### src/rtl/countdown_pkg.sv
// Shared types and constants for the countdown timer run-control logic.
package countdown_pkg;

  localparam int DIGIT_W = 4;

  localparam logic [DIGIT_W-1:0] MSG_MIN      = 4'hA;
  localparam logic [DIGIT_W-1:0] MIN_PRESET   = 4'd5;
  localparam logic [DIGIT_W-1:0] SEG2_PRESET  = 4'd0;
  localparam logic [DIGIT_W-1:0] SEG1_PRESET  = 4'd0;
  localparam logic [DIGIT_W-1:0] DECI_PRESET  = 4'd0;
  localparam logic [DIGIT_W-1:0] CENTI_PRESET = 4'd0;
  localparam logic [DIGIT_W-1:0] MILLI_PRESET = 4'd0;

  typedef enum logic [1:0] {
    IDLE    = 2'd0,
    RUNNING = 2'd1,
    PAUSED  = 2'd2,
    EXPIRED = 2'd3
  } state_t;

endpackage

### src/rtl/tick_prescaler.sv
// Free-running modulo-DIV counter; tick flags the cycle whose edge wraps it back to 0.
module tick_prescaler #(
  parameter int DIV = 10
) (
  input  logic clk,
  input  logic reset,
  input  logic clr,
  input  logic run,
  output logic tick
);

  localparam int W = (DIV > 2) ? $clog2(DIV) : 1;
  localparam logic [W-1:0] LAST = W'(DIV - 1);

  logic [W-1:0] r_cnt;

  assign tick = run && (r_cnt == LAST);

  always_ff @(posedge clk) begin
    if (reset || clr) begin
      r_cnt <= '0;
    end else if (run) begin
      r_cnt <= tick ? '0 : r_cnt + W'(1);
    end
  end

endmodule

### src/rtl/countdown_ctrl.sv
// Run-control sequencer: start/pause/clear handling, 1 ms tick generation,
// expiry detection and timed buzzer for the 6-digit countdown timer.
module countdown_ctrl
  import countdown_pkg::*;
#(
  parameter int CLK_HZ     = 50000000,
  parameter int TICK_HZ    = 1000,
  parameter int BUZZ_TICKS = 2000
) (
  input  logic               clk,
  input  logic               reset,
  input  logic               btn_start,
  input  logic               btn_pause,
  input  logic               btn_clear,
  input  logic [DIGIT_W-1:0] min,
  input  logic [DIGIT_W-1:0] seg2,
  input  logic [DIGIT_W-1:0] seg1,
  input  logic [DIGIT_W-1:0] deci,
  input  logic [DIGIT_W-1:0] centi,
  input  logic [DIGIT_W-1:0] milli,
  output logic               cnt_enable,
  output logic               cnt_reset,
  output logic               running,
  output logic               paused,
  output logic               expired,
  output logic               buzzer
);

  localparam int DIV = CLK_HZ / TICK_HZ;
  localparam int BW  = (BUZZ_TICKS > 0) ? $clog2(BUZZ_TICKS + 1) : 1;
  localparam logic [BW-1:0] BUZZ_MAX = BW'(BUZZ_TICKS);

  state_t        r_state, w_next;
  logic          w_zero_det, w_msg_det, w_done;
  logic          w_tick, w_pre_run, w_pre_clr;
  logic [BW-1:0] r_buzz_cnt, w_buzz_next;
  logic          r_cnt_enable, r_cnt_reset, r_buzzer;
  logic          r_running, r_paused, r_expired;

  assign w_zero_det = ({min, seg2, seg1, deci, centi, milli} == '0);
  assign w_msg_det  = (min == MSG_MIN);
  assign w_done     = w_zero_det || w_msg_det;

  always_comb begin
    w_next = r_state;
    if (btn_clear) begin
      w_next = IDLE;
    end else begin
      case (r_state)
        IDLE:    if (btn_start && !w_done) w_next = RUNNING;
        RUNNING: begin
          if (w_done)         w_next = EXPIRED;
          else if (btn_pause) w_next = PAUSED;
        end
        PAUSED:  if (btn_start) w_next = RUNNING;
        EXPIRED: w_next = EXPIRED;
        default: w_next = IDLE;
      endcase
    end
  end

  // The prescaler only advances on edges that keep the state, so a pause or
  // expiry edge never produces a tick and the resume phase is preserved.
  assign w_pre_run = (w_next == r_state) && ((r_state == RUNNING) || (r_state == EXPIRED));
  assign w_pre_clr = btn_clear ||
                     ((w_next != r_state) && ((w_next == IDLE) || (w_next == EXPIRED)));

  tick_prescaler #(.DIV(DIV)) u_prescaler (
    .clk   (clk),
    .reset (reset),
    .clr   (w_pre_clr),
    .run   (w_pre_run),
    .tick  (w_tick)
  );

  always_comb begin
    w_buzz_next = r_buzz_cnt;
    if ((r_state == EXPIRED) && w_tick && (r_buzz_cnt != BUZZ_MAX)) begin
      w_buzz_next = r_buzz_cnt + BW'(1);
    end
  end

  always_ff @(posedge clk) begin
    if (reset) begin
      r_state      <= IDLE;
      r_cnt_enable <= 1'b0;
      r_cnt_reset  <= 1'b1;
      r_buzz_cnt   <= '0;
      r_buzzer     <= 1'b0;
      r_running    <= 1'b0;
      r_paused     <= 1'b0;
      r_expired    <= 1'b0;
    end else begin
      r_state      <= w_next;
      r_cnt_reset  <= btn_clear;
      r_cnt_enable <= w_tick && (r_state == RUNNING);
      r_running    <= (w_next == RUNNING);
      r_paused     <= (w_next == PAUSED);
      r_expired    <= (w_next == EXPIRED);
      if (btn_clear) begin
        r_buzz_cnt <= '0;
        r_buzzer   <= 1'b0;
      end else if ((w_next == EXPIRED) && (r_state != EXPIRED)) begin
        r_buzz_cnt <= '0;
        r_buzzer   <= 1'b1;
      end else if (r_state == EXPIRED) begin
        r_buzz_cnt <= w_buzz_next;
        r_buzzer   <= (w_buzz_next != BUZZ_MAX);
      end
    end
  end

  assign cnt_enable = r_cnt_enable;
  assign cnt_reset  = r_cnt_reset;
  assign running    = r_running;
  assign paused     = r_paused;
  assign expired    = r_expired;
  assign buzzer     = r_buzzer;

endmodule

### config.mk
export PLATFORM = ihp-sg13g2
export DESIGN_NAME = countdown_ctrl
export DESIGN_NICKNAME = d
export VERILOG_FILES = /design/src/rtl/countdown_pkg.sv /design/src/rtl/tick_prescaler.sv /design/src/rtl/countdown_ctrl.sv
export SDC_FILE = /design/constraint.sdc
export NUM_CORES = 1
export LEC_CHECK = 0
export ABC_AREA = 1
export BUFFER_PORTS_ARGS = -buffer_cell sg13g2_buf_2
export CAP_MARGIN = 20
export CORE_UTILIZATION = 45
export DETAILED_ROUTE_END_ITERATION = 8
export MAX_ROUTING_LAYER = Metal4
export PLACE_DENSITY = 0.67
export SLEW_MARGIN = 20
export SYNTH_ARGS = -nofsm -noshare
export SYNTH_HDL_FRONTEND = slang
export SYNTH_SLANG_ARGS = --single-unit
### constraint.sdc
create_clock -name clk -period 2.6 [get_ports clk]
set_input_delay 0.13 -clock clk [delete_from_list [all_inputs] [get_ports clk]]
set_output_delay 0.13 -clock clk [all_outputs]
set_load 0.05 [all_outputs]
==> results.env, run 1 <==
OUTCOME='complete, no violations'
PATH_CLASS='flip-flop to flip-flop'
ROUTE.FINAL.WIRE_LENGTH_UM=5410
FLOORPLAN.ROWS=22
NWELLTAPS=0
POST_SYNTH_INST_COUNT=244
HPWLAFTERDP_UM=4450
GRT_PASS1_WL_UM=8920
DETAIL_ROUTE.VIAS_PER_CELL=4.96
FINAL-HOLD-VIOLATION-COUNT=0
CTS.HTREE.LEVELS=3
FMAXACHIEVABLE_MHz=521
DRT_ITER0_MARKERS=80
SYNTH-WARNING-COUNT=1
HP-START='reset'
MULTIINPUTGATEAREA_UM2=1500
MAPPEDNETLISTAREA_UM2=3430
AVGSYNTHCELLAREA_UM2=14.0
SYNTH_CELL_TYPES=23
WORST_HOLD_PATH.ENDPOINT='expired'
HOLD_PATH_DEPTH=2
TRITONCTS.NUM_BUFFERS=9
FANOUT_VIOLATIONS=0
SLEW_HEADROOM_PCT=89.5
GP_CONGESTION=0.533
DIE_W_UM=122
FP.DIEAREA_UM2=14900
CTS.SINKS=35
TIMING.RR.START='u_prescaler.r_cnt[8]'
POWER_FRAC_SEQ_PCT=70.4
ROUTED_WIRE_LENGTH_PER_INSTANCE_UM=16.5
CRITICAL_PATH.MAX_FANOUT=4
FINALMAXSLEWVIOLATIONS=0
CLK_PATH_BUF_DEPTH=2
FINAL.SETUP_SKEW_NS=0.00333
LAYOUT-DRIVE-GT1-SHARE_PCT=19.6
ANTENNA_FOUND_INITIAL=0
POST_CTS_HOLD_BUFFER_COUNT=0
NUMBER_OF_GLOBAL_ROUTE_VIAS_BEFORE_REPAIR=1684
DETAIL_ROUTE.FIRST_PASS.ITERATIONS=4
POST_CTS_RESIZED=0
COMB_POWER_SHARE_PCT=4.5
P_INT_uW=880
POST-ROUTE-PERIOD-UTIL_PCT=73.8
PORT_BUFFERS=34
WORST_SETUP_PATH_STARTPOINT='u_prescaler.r_cnt[8]'
WORST-R2R-CELL-COUNT=12
WORST_VDD_IR_uV=2880
CORE_AREA_UM2=7220
LARGEST_INCREMENTAL_DELAY_ON_THE_CRITICAL_PATH_NS=0.27
GRT_START_MAX_NET_PINS=9
VIA_COUNT=1622
WORST_CASE_REGISTER_TO_REGISTER_SETUP_SLACK_NS=0.68
CTS_TREE='done'
WORST_PATH_MAX_DELAY_CELL='sg13g2_nand4_1'
FIN_SETUP_TNS_NS=0
FINISH.NET_COUNT=353
DIE_HEIGHT_UM=122
START_UTIL_PCT=47.4
CTS_ROOT_BUFFER='sg13g2_buf_4'
HP-CLASS='primary input to flip-flop'
WHS_NS=0.0800
POSTROUTEANTENNANETS=0
FF_TO_FF_END='buzzer'
CLK_LATENCY_NS=0.22
SWSHARE_PCT=15.1
SEQUENTIAL_FRACTION_OF_THE_SYNTHESIS_AREA_PCT=50.1
GRT_OVERFLOW=0
PLACED_CELLS=313
TIMING.CRITICAL_PATH.ARRIVAL_NS=2.02
SETUP_REPAIR_AFTER_GLOBAL_ROUTING_MISSED_ITS_MARGIN='false'
POST_SYNTHESIS_TO_FINAL_LAYOUT_AREA_GROWTH_PCT=21.0
BOUNDARYPINS=35
POWER.CLOCK.FRACTION_PCT=25.1
FINAL-SETUP-VIOL-COUNT=0
FILL_CELLS=410
CP_DATA_REQUIRED_TIME_NS=2.70
LEADING_CELL_TYPES_IN_THE_LAYOUT_FILL_AND_TAPS_EXCLUDED='49 x sg13g2_nor2_1, 40 x sg13g2_inv_1, 35 x sg13g2_dfrbpq_1, 35 x sg13g2_tiehi, 34 x sg13g2_buf_2'
LAYOUT.CELLS.MOST_COMMON='sg13g2_nor2_1'
WORST_SETUP_HOLD_PATH_CLK_SLEW_NS=0.04
CRITPATHCAPTURETYPE='flip-flop'
SYNTH-SEQ-CELLS=35
POWER.DENSITY_nW_PER_UM2=250
CRITICAL_PATH.STARTPOINT_TYPE='flip-flop'
STATIC-LEAKAGE-POWER_uW=0.206
TOTAL_NET_SWITCHING_POWER_uW=157
POST_LAYOUT_NONFILLER_INSTANCES=327
PLACEMENT.SETUP.WORST_SLACK_NS=0.652
MAX_CAP_VIOLATIONS=0
OVERALL_ROUTING_RESOURCE_USAGE_PCT=7.50
POSTCTSSETUPBUFFERS=0
TRANSITION_AT_THE_PIN_WITH_THE_SMALLEST_MAX_TRANSITION_SLACK_NS=0.264
TIMING.FINAL.CRIT_PERIOD_NS=1.92
NUMBER_OF_REMAINING_DRC_ERRORS=0
DESIGN_POWER_TOTAL_uW=1040
LAYOUT_SETUP_WS_NS=0.680
NUM_ANTENNA_CELLS=0
LAYOUT.AREA.SEQ_UM2=1710
CRIT_CHAIN='inv_1, nor3_1, nand4_1, nor3_1, nand3_1, nor3_2, nand4_1, nor2_2, nand3_1, nand2_2, nand2_2, a21oi_2'
==> through the flow <==
step | instance area, µm² | util (%)
floorplan | 3670 | -
global placement | 3990 | 55.2
detailed placement | 3990 | 55.2
CTS | 4150 | 57.4
global route | 4150 | 57.4
finish | 4150 | 57.4
==> sequential cells by signal, indices dropped and copies added (netlist names) <==
register	count
r_state	2
expired	1
cnt_reset	1
u_prescaler.r_cnt	16
cnt_enable	1
r_buzz_cnt	11
buzzer	1
paused	1
running	1
==> worst max path at each step <==
stage              to  slack [ns]  depth (start not counted)
5_1_grt        buzzer        0.43                         12
3_3_place_gp   buzzer        0.65                         17
2_1_floorplan  buzzer         1.0                         17
3_5_place_dp   buzzer        0.65                         18
6_report       buzzer        0.68                         12
4_1_cts        buzzer        0.67                         12
==> critical path: cells and delay by family, from the launching register on <==
kind	cells	cell delay, ns
and+or+nand+nor	10	1.49
AOI/OAI and AO/OA	1	0.06
buffers and inverters	1	0.06
DFF	1	0.19
==> cell usage after synthesis <==
cell type / instances / area (µm²)
sg13g2_buf_1: 2 / 14.5
sg13g2_nor2b_1: 6 / 54.4
sg13g2_and3_1: 1 / 12.7
sg13g2_tiehi: 1 / 7.26
sg13g2_nand3_1: 9 / 81.6
sg13g2_o21ai_1: 4 / 36.3
sg13g2_inv_1: 35 / 191
sg13g2_nor4_1: 1 / 10.9
sg13g2_a21oi_1: 6 / 54.4
sg13g2_nor2_1: 49 / 356
sg13g2_nand2_1: 33 / 240
sg13g2_nand2b_1: 3 / 27.2
sg13g2_nor2_2: 10 / 109
sg13g2_nand4_1: 5 / 54.4
sg13g2_nand2_2: 7 / 76.2
sg13g2_nor3_2: 2 / 32.7
sg13g2_dfrbpq_1: 35 / 1710
sg13g2_a21oi_2: 2 / 29.0
sg13g2_xor2_1: 1 / 14.5
sg13g2_and2_1: 1 / 9.07
sg13g2_nor3_1: 27 / 245
sg13g2_nand3b_1: 1 / 12.7
sg13g2_xnor2_1: 3 / 43.5
==> cells by family (layout without fill, tap and decap cells) <==
logic type                after synthesis  after routing  synth area share [%]
DFF                                    35             35                  50.1
buffers and inverters                  37             86                  5.99
AOI/OAI and AO/OA                      12             12                  3.50
xor gates and xnor gates                4              4                  1.69
other                                   1             35                 0.212
and+or+nand+nor                       155            155                  38.6
==> power groups by stage <==
stage               combinational, µW  sequential [µW]  clock, µW
floorplan                        20.9              742          0
global placement                 45.7              738          0
detailed placement               46.2              739          0
CTS                              46.3              730        268
global route                     52.3              729        293
finish                           46.7              730        260
==> area by class of cell <==
cell class	count	area share, %
Sequential cell	35	41.4
Tie cell	35	6.13
Multi-Input combinational cell	171	36.1
Clock buffer	9	3.15
Clock inverter	5	0.656
Timing Repair Buffer	37	7.97
Inverter	35	4.60
==> routing by layer <==
layer   wire [µm]  GRT usage (%)  share of wire [%]  vias up
Metal3       2640           9.09                 49       22
Metal1          -              -                  -      925
Metal4         72              0                1.3        0
Metal5          0              -                  0        -
Metal2       2690           12.9                 50      675
(Power assumes the default switching activity.)
==> run 2: changes to the inputs <==
PLACE_DENSITY = 0.7   (was 0.67)
clock period = 1.59 ns   (was 2.6 ns; I/O delays follow)
==> run 2 against run 1 <==
  * The run now ends with negative setup slack unresolved
  * Hold slack lost 0.063 ns
  * Critical path depth increased by 4
  * Utilization increased by 6.8 points
  * Combinational power increased by 80%
  * Non-clock buffer count rose by 47
  * Routed wire length rose by 14%
  * Critical path type unchanged
  * Largest power group unchanged
==> results.env, run 2 (synthesis gave the netlist of run 1 again) <==
OUTCOME='complete, but fails checks'
FAILED_CHECKS='negative setup slack'
NUMBER_OF_GLOBAL_ROUTE_VIAS_BEFORE_REPAIR=1806
CTS.SINKS=35
POST-ROUTE-PERIOD-UTIL_PCT=100
DIE_W_UM=122
WORST_VDD_IR_uV=4680
GP_CONGESTION=0.533
BOUNDARYPINS=35
MAX_CAP_VIOLATIONS=0
FILL_CELLS=423
VIA_COUNT=1788
CRITICAL_PATH.MAX_FANOUT=4
DESIGN_POWER_TOTAL_uW=1710
GRT_OVERFLOW=0
CRITICAL_PATH.STARTPOINT_TYPE='flip-flop'
NUM_ANTENNA_CELLS=0
FINISH.NET_COUNT=400
DETAIL_ROUTE.VIAS_PER_CELL=4.78
TOP_REGISTER='u_prescaler.r_cnt'
FMAXACHIEVABLE_MHz=627
TIMING.FINAL.CRIT_PERIOD_NS=1.59
CP_DATA_REQUIRED_TIME_NS=1.70
GRT_PASS1_WL_UM=9660
TRANSITION_AT_THE_PIN_WITH_THE_SMALLEST_MAX_TRANSITION_SLACK_NS=0.172
FINAL-HOLD-VIOLATION-COUNT=0
POST_SYNTHESIS_TO_FINAL_LAYOUT_AREA_GROWTH_PCT=35.4
POST-ROUTE-UTIL_PCT=64.2
ROUTED_WIRE_LENGTH_PER_INSTANCE_UM=16.5
FINAL-SETUP-VIOL-COUNT=1
POST_LAYOUT_NONFILLER_INSTANCES=374
PLACED_CELLS=352
DRT_ITER0_MARKERS=65
PATH_CLASS='flip-flop to flip-flop'
CTS_TREE='done'
POSTROUTEANTENNANETS=0
PLACED_AREA_UM2=4300
CORE_AREA_UM2=7220
FANOUT_VIOLATIONS=0
ROUTE.FINAL.WIRE_LENGTH_UM=6170
NUMBER_OF_REMAINING_DRC_ERRORS=0
POWER.DENSITY_nW_PER_UM2=368
FINAL_CELL_AREA_UM2=4640
DIE_HEIGHT_UM=122
DETAIL_ROUTE.FIRST_PASS.ITERATIONS=4
REG.LARGEST.LIST='u_prescaler.r_cnt x16, r_buzz_cnt x11, r_state x2'
FP.DIEAREA_UM2=14900
GRT_START_MAX_NET_PINS=9
LAYOUT_SETUP_WS_NS=-0.00404
ANTENNA_FOUND_INITIAL=0
STATIC-LEAKAGE-POWER_uW=0.174
LARGEST_REGISTER_FF_COUNT=16
LEADING_CELL_TYPES_IN_THE_LAYOUT_FILL_AND_TAPS_EXCLUDED='45 x sg13g2_nor2_1, 45 x sg13g2_buf_1, 37 x sg13g2_inv_1'
HPWLAFTERDP_UM=4730
FINAL.SETUP_SKEW_NS=0.00744
CTS_ROOT_BUFFER='sg13g2_buf_4'
WORST_SETUP_HOLD_PATH_CLK_SLEW_NS=0.04
FLOORPLAN.ROWS=22
OVERALL_ROUTING_RESOURCE_USAGE_PCT=8.11
CLK_LATENCY_NS=0.23
NWELLTAPS=0
SLEW_HEADROOM_PCT=93.1
TIMING.CRITICAL_PATH.ARRIVAL_NS=1.70
TRITONCTS.NUM_BUFFERS=9
SETUP_REPAIR_AFTER_GLOBAL_ROUTING_MISSED_ITS_MARGIN='true'
FIN_SETUP_TNS_NS=-0.00404
PORT_BUFFERS=34
HP-CLASS='primary input to flip-flop'
CLK_PATH_BUF_DEPTH=2
FINALMAXSLEWVIOLATIONS=0
START_UTIL_PCT=47.4
CRITPATHCAPTURETYPE='flip-flop'
LAYOUT-DRIVE-GT1-SHARE_PCT=25.9
CTS.HTREE.LEVELS=3
-- run 2: cell type report --
type,instances,area (µm²),area share [%]
clock inverters,5,27.2,0.587
inverters,35,196,4.23
multi-input cells,171,1610,34.6
clock buffers,9,131,2.82
flip-flops and latches,35,1720,37.1
tie cells,35,254,5.48
repair buffers,84,702,15.1
-- run 2: power by group --
part	switching, µW	internal, µW
Sequential	1.22	1190
Clock	212	217
Combinational	48.2	36.0
-- run 2: final timing paths --
check                       start                    to  slack [ns]  cells after the start
max                 r_buzz_cnt[4]                buzzer      -0.004                     16
min                         reset            r_state[1]        0.02                      2
min reg2reg  u_prescaler.r_cnt[9]  u_prescaler.r_cnt[9]        0.29                      2
max reg2reg         r_buzz_cnt[4]                buzzer      -0.004                     16
-- run 2: stage by stage --
step	worst slack (ns)	hold WS (ns)
6_report	-0.00404	0.0174
5_1_grt	-0.129	0.00744
4_1_cts	0.00225	0.00606
3_5_place_dp	-0.0584	0.249
3_3_place_gp	-0.0359	0.248
2_1_floorplan	0.0356	0.135
-- run 2: repair_timing --
item / 4_1_cts / 5_1_grt
resized for setup: 4 / 25
setup endpoints to repair: 2 / 9
setup buffers: 3 / 5
pin swaps: 5 / 10
hold buffers: 0 / 0
-- run 2: routing by layer --
metal	up-vias	wire length (µm)	part of all wire [%]	global-route usage, %
Metal2	747	3430	56	14.7
Metal4	0	92	1.5	0
Metal1	1022	-	-	-
Metal3	19	2650	43	9.26
Metal5	-	0	0	-
-- run 2: worst max-delay path: stages, from the launching register on --
cell and delay, ns:
sg13g2_dfrbpq_1 0.20, sg13g2_inv_2 0.06, sg13g2_nor3_2 0.09, sg13g2_nand4_1 0.13
sg13g2_nor3_2 0.15, sg13g2_a21oi_2 0.11, sg13g2_nand3_1 0.08, sg13g2_buf_1 0.08
sg13g2_buf_1 0.06, sg13g2_buf_1 0.06, sg13g2_o21ai_1 0.08, sg13g2_nand2_1 0.07
sg13g2_nand2b_1 0.07, sg13g2_nor2_1 0.06, sg13g2_nand2_1 0.07, sg13g2_nor2_2 0.06
sg13g2_a21oi_2 0.05
==> run 3: changes to the inputs <==
ABC_AREA = default   (was 1)
CELL_PAD_IN_SITES_DETAIL_PLACEMENT = 1   (was default)
CELL_PAD_IN_SITES_GLOBAL_PLACEMENT = 2   (was default)
CORE_UTILIZATION = 37   (was 45)
PLACE_DENSITY = default   (was 0.7)
PLACE_DENSITY_LB_ADDON = 0.1   (was default)
clock period = 1.6 ns   (was 1.59 ns; I/O delays follow)
==> run 3 against run 2 <==
  * Via count down 15%
  * Critical path depth down 10
  * Clock power about the same
  * Largest power group unchanged
  * The flow now finishes without violations
  * Count of clock-buffer cells in the layout unchanged
==> results.env, run 3 <==
OUTCOME='complete, no violations'
SYNTH_TOP_CELLS_BY_AREA='sg13g2_dfrbpq_1 51%, sg13g2_xor2_1 8.7%, sg13g2_nor2_1 8.0%, sg13g2_nand2_1 3.5%, sg13g2_xnor2_1 3.0%'
CTS_TREE='done'
YOSYS.CELL_COUNT.TOP_TYPE='sg13g2_nor2_1'
POWER.DENSITY_nW_PER_UM2=406
LEADING_CELL_TYPES_IN_THE_LAYOUT_FILL_AND_TAPS_EXCLUDED='37 x sg13g2_nor2_1, 36 x sg13g2_buf_2, 35 x sg13g2_dfrbpq_1, 35 x sg13g2_tiehi, 20 x sg13g2_xor2_1'
MAPPEDNETLISTAREA_UM2=3340
CLK_LATENCY_NS=0.23
FILL_CELLS=625
HPWLAFTERDP_UM=4890
FINISH.NET_COUNT=320
CORE_AREA_UM2=8580
NUM_ANTENNA_CELLS=0
OVERALL_ROUTING_RESOURCE_USAGE_PCT=7.60
ROUTE.FINAL.WIRE_LENGTH_UM=6300
GRT_PASS1_WL_UM=10400
PATH_CLASS='flip-flop to flip-flop'
ROUTED_WIRE_LENGTH_PER_INSTANCE_UM=21.4
CP_DATA_REQUIRED_TIME_NS=1.71
AVGSYNTHCELLAREA_UM2=16.8
FINALMAXSLEWVIOLATIONS=0
GRT_OVERFLOW=0
DIE_W_UM=130
POSTROUTEANTENNANETS=0
FIN_SETUP_TNS_NS=0
SEQUENTIAL_FRACTION_OF_THE_SYNTHESIS_AREA_PCT=51.3
DRT_ITER0_MARKERS=53
CRITICAL_PATH.STARTPOINT_TYPE='flip-flop'
GRT_START_MAX_NET_PINS=9
DESIGN_POWER_TOTAL_uW=1690
DETAIL_ROUTE.VIAS_PER_CELL=5.16
SLEW_HEADROOM_PCT=87.0
FINAL-SETUP-VIOL-COUNT=0
SYNTH.TOP_CELLS.BY_COUNT='37 x sg13g2_nor2_1, 35 x sg13g2_dfrbpq_1, 20 x sg13g2_xor2_1'
FMAXACHIEVABLE_MHz=707
DETAIL_ROUTE.FIRST_PASS.ITERATIONS=4
SYNTH-WARNING-COUNT=1
MAX_CAP_VIOLATIONS=0
METAL3_WIRELENGTH_UM=2530
SYNTH_CELL_TYPES=29
FP.DIEAREA_UM2=16900
POST_SYNTHESIS_TO_FINAL_LAYOUT_AREA_GROWTH_PCT=24.5
TIMING.FINAL.CRIT_PERIOD_NS=1.41
GP_CONGESTION=0.703
PLACED_AREA_UM2=3930
CTS_ROOT_BUFFER='sg13g2_buf_4'
WIRE_LENGTH_ON_METAL2_UM=3670
BOUNDARYPINS=35
AREA_FRACTION_OF_THE_DOMINANT_CELL_TYPE_AFTER_SYNTHESIS_PCT=51.3
SETUP_REPAIR_AFTER_GLOBAL_ROUTING_MISSED_ITS_MARGIN='false'
LAYOUT.CELLS.MOST_COMMON='sg13g2_nor2_1'
NUMBER_OF_GLOBAL_ROUTE_VIAS_BEFORE_REPAIR=1690
POST-ROUTE-UTIL_PCT=48.5
LARGEST_REGISTER_FF_COUNT=16
CRITPATHCAPTURETYPE='flip-flop'
POST_CTS_RESIZED=0
FANOUT_VIOLATIONS=0
VIA_COUNT=1517
SYNTH_FF_TYPE='sg13g2_dfrbpq_1'
WHS_NS=0.0873
TRANSITION_AT_THE_PIN_WITH_THE_SMALLEST_MAX_TRANSITION_SLACK_NS=0.327
CTS.SINKS=35
ANTENNA_FOUND_INITIAL=0
TOP_REGISTER='u_prescaler.r_cnt'
FINAL_CELL_AREA_UM2=4160
POST-ROUTE-PERIOD-UTIL_PCT=88.4
POST_SYNTH_INST_COUNT=199
FLOORPLAN.ROWS=24
TIMING.CRITICAL_PATH.ARRIVAL_NS=1.52
START_UTIL_PCT=39.0
WORST_VDD_IR_uV=2420
SYNTH-SEQ-CELLS=35
DIE_HEIGHT_UM=130
PORT_BUFFERS=34
METAL4WIRELENGTH_UM=94
TRITONCTS.NUM_BUFFERS=9
FINAL-HOLD-VIOLATION-COUNT=0
CTS.HTREE.LEVELS=3
HP-CLASS='primary input to flip-flop'
NWELLTAPS=0
REG.LARGEST.LIST='u_prescaler.r_cnt x16, r_buzz_cnt x11, r_state x2'
CRITICAL_PATH.MAX_FANOUT=5
STATIC-LEAKAGE-POWER_uW=0.259
FINAL.SETUP_SKEW_NS=0.00663
LAYOUT-DRIVE-GT1-SHARE_PCT=16.7
WORST_SETUP_HOLD_PATH_CLK_SLEW_NS=0.04
CLK_PATH_BUF_DEPTH=2
NUMBER_OF_REMAINING_DRC_ERRORS=0
SYNTH_TOP_CELL_BY_AREA='sg13g2_dfrbpq_1'
-- run 3: cell types whose count changed after synthesis, sizes merged, moves of 4 or more --
cell,delta
and2,+5
and4,+4
inv,-29
nand2,-24
nand4,+4
nor2,-21
nor2b,-5
nor3,-24
nor4,+9
or2,+6
xnor2,+4
xor2,+19
-- run 3: per-layer routing --
metal	global-route usage (%)	share of wire, %	vias up
Metal3	7.92	40	14
Metal5	-	0	-
Metal1	-	-	862
Metal2	14.8	58	641
Metal4	0	1.5	0
-- run 3: power breakdown --
group | internal (µW) | switching [µW] | total (µW)
registers | 1180 | 1.70 | 1190
clock network | 215 | 214 | 429
logic | 30.8 | 42.4 | 73.2
total | 1430 | 258 | 1690
-- run 3: critical path, stage by stage (launching register included) --
cell	delay, ns
sg13g2_dfrbpq_1	0.20
sg13g2_and2_1	0.13
sg13g2_nand4_1	0.29
sg13g2_nor4_2	0.31
sg13g2_nand4_1	0.18
sg13g2_xor2_1	0.13
sg13g2_nor2_2	0.05
-- run 3: cell type report --
| type | count | area, µm² | area share, % |
|---|---|---|---|
| Sequential cell | 35 | 1710 | 41.2 |
| Multi-Input combinational cell | 153 | 1560 | 37.4 |
| Timing Repair Buffer | 51 | 445 | 10.7 |
| Tie cell | 35 | 254 | 6.10 |
| Clock buffer | 9 | 131 | 3.14 |
| Inverter | 6 | 32.7 | 0.785 |
| Clock inverter | 5 | 27.2 | 0.654 |
-- run 3: what timing repair did --
item,in CTS,in global routing
setup buffers,0,8
hold endpoints to repair,1,0
hold buffers,1,0
endpoints found under the setup margin,0,3
-- run 3: worst paths after layout --
kind | depth (start not counted) | end | from | slack, ns
max reg2reg | 6 | r_buzz_cnt[10] | u_prescaler.r_cnt[8] | 0.19
min reg2reg | 2 | buzzer | buzzer | 0.30
max | 6 | r_buzz_cnt[10] | u_prescaler.r_cnt[8] | 0.19
min | 3 | r_state[0] | btn_start | 0.09
-- run 3: cells by family (layout without fill, tap and decap cells) --
logic type | Yosys count | count (layout) | synth area share [%]
XOR/XNOR | 27 | 27 | 11.7
flip-flops | 35 | 35 | 51.3
buffers and inverters | 10 | 71 | 1.90
AND/OR/NAND/NOR | 115 | 115 | 31.5
AO/OA/AOI/OAI | 11 | 11 | 3.36
other | 1 | 35 | 0.217
-- run 3: through the flow --
| stage | cells | worst slack [ns] |
|---|---|---|
| 6_report | 294 | 0.186 |
| 5_1_grt | 294 | 0.0255 |
| 4_1_cts | 286 | 0.101 |
| 3_5_place_dp | 271 | 0.105 |
| 3_3_place_gp | 271 | 0.148 |
| 2_1_floorplan | 233 | 0.258 |
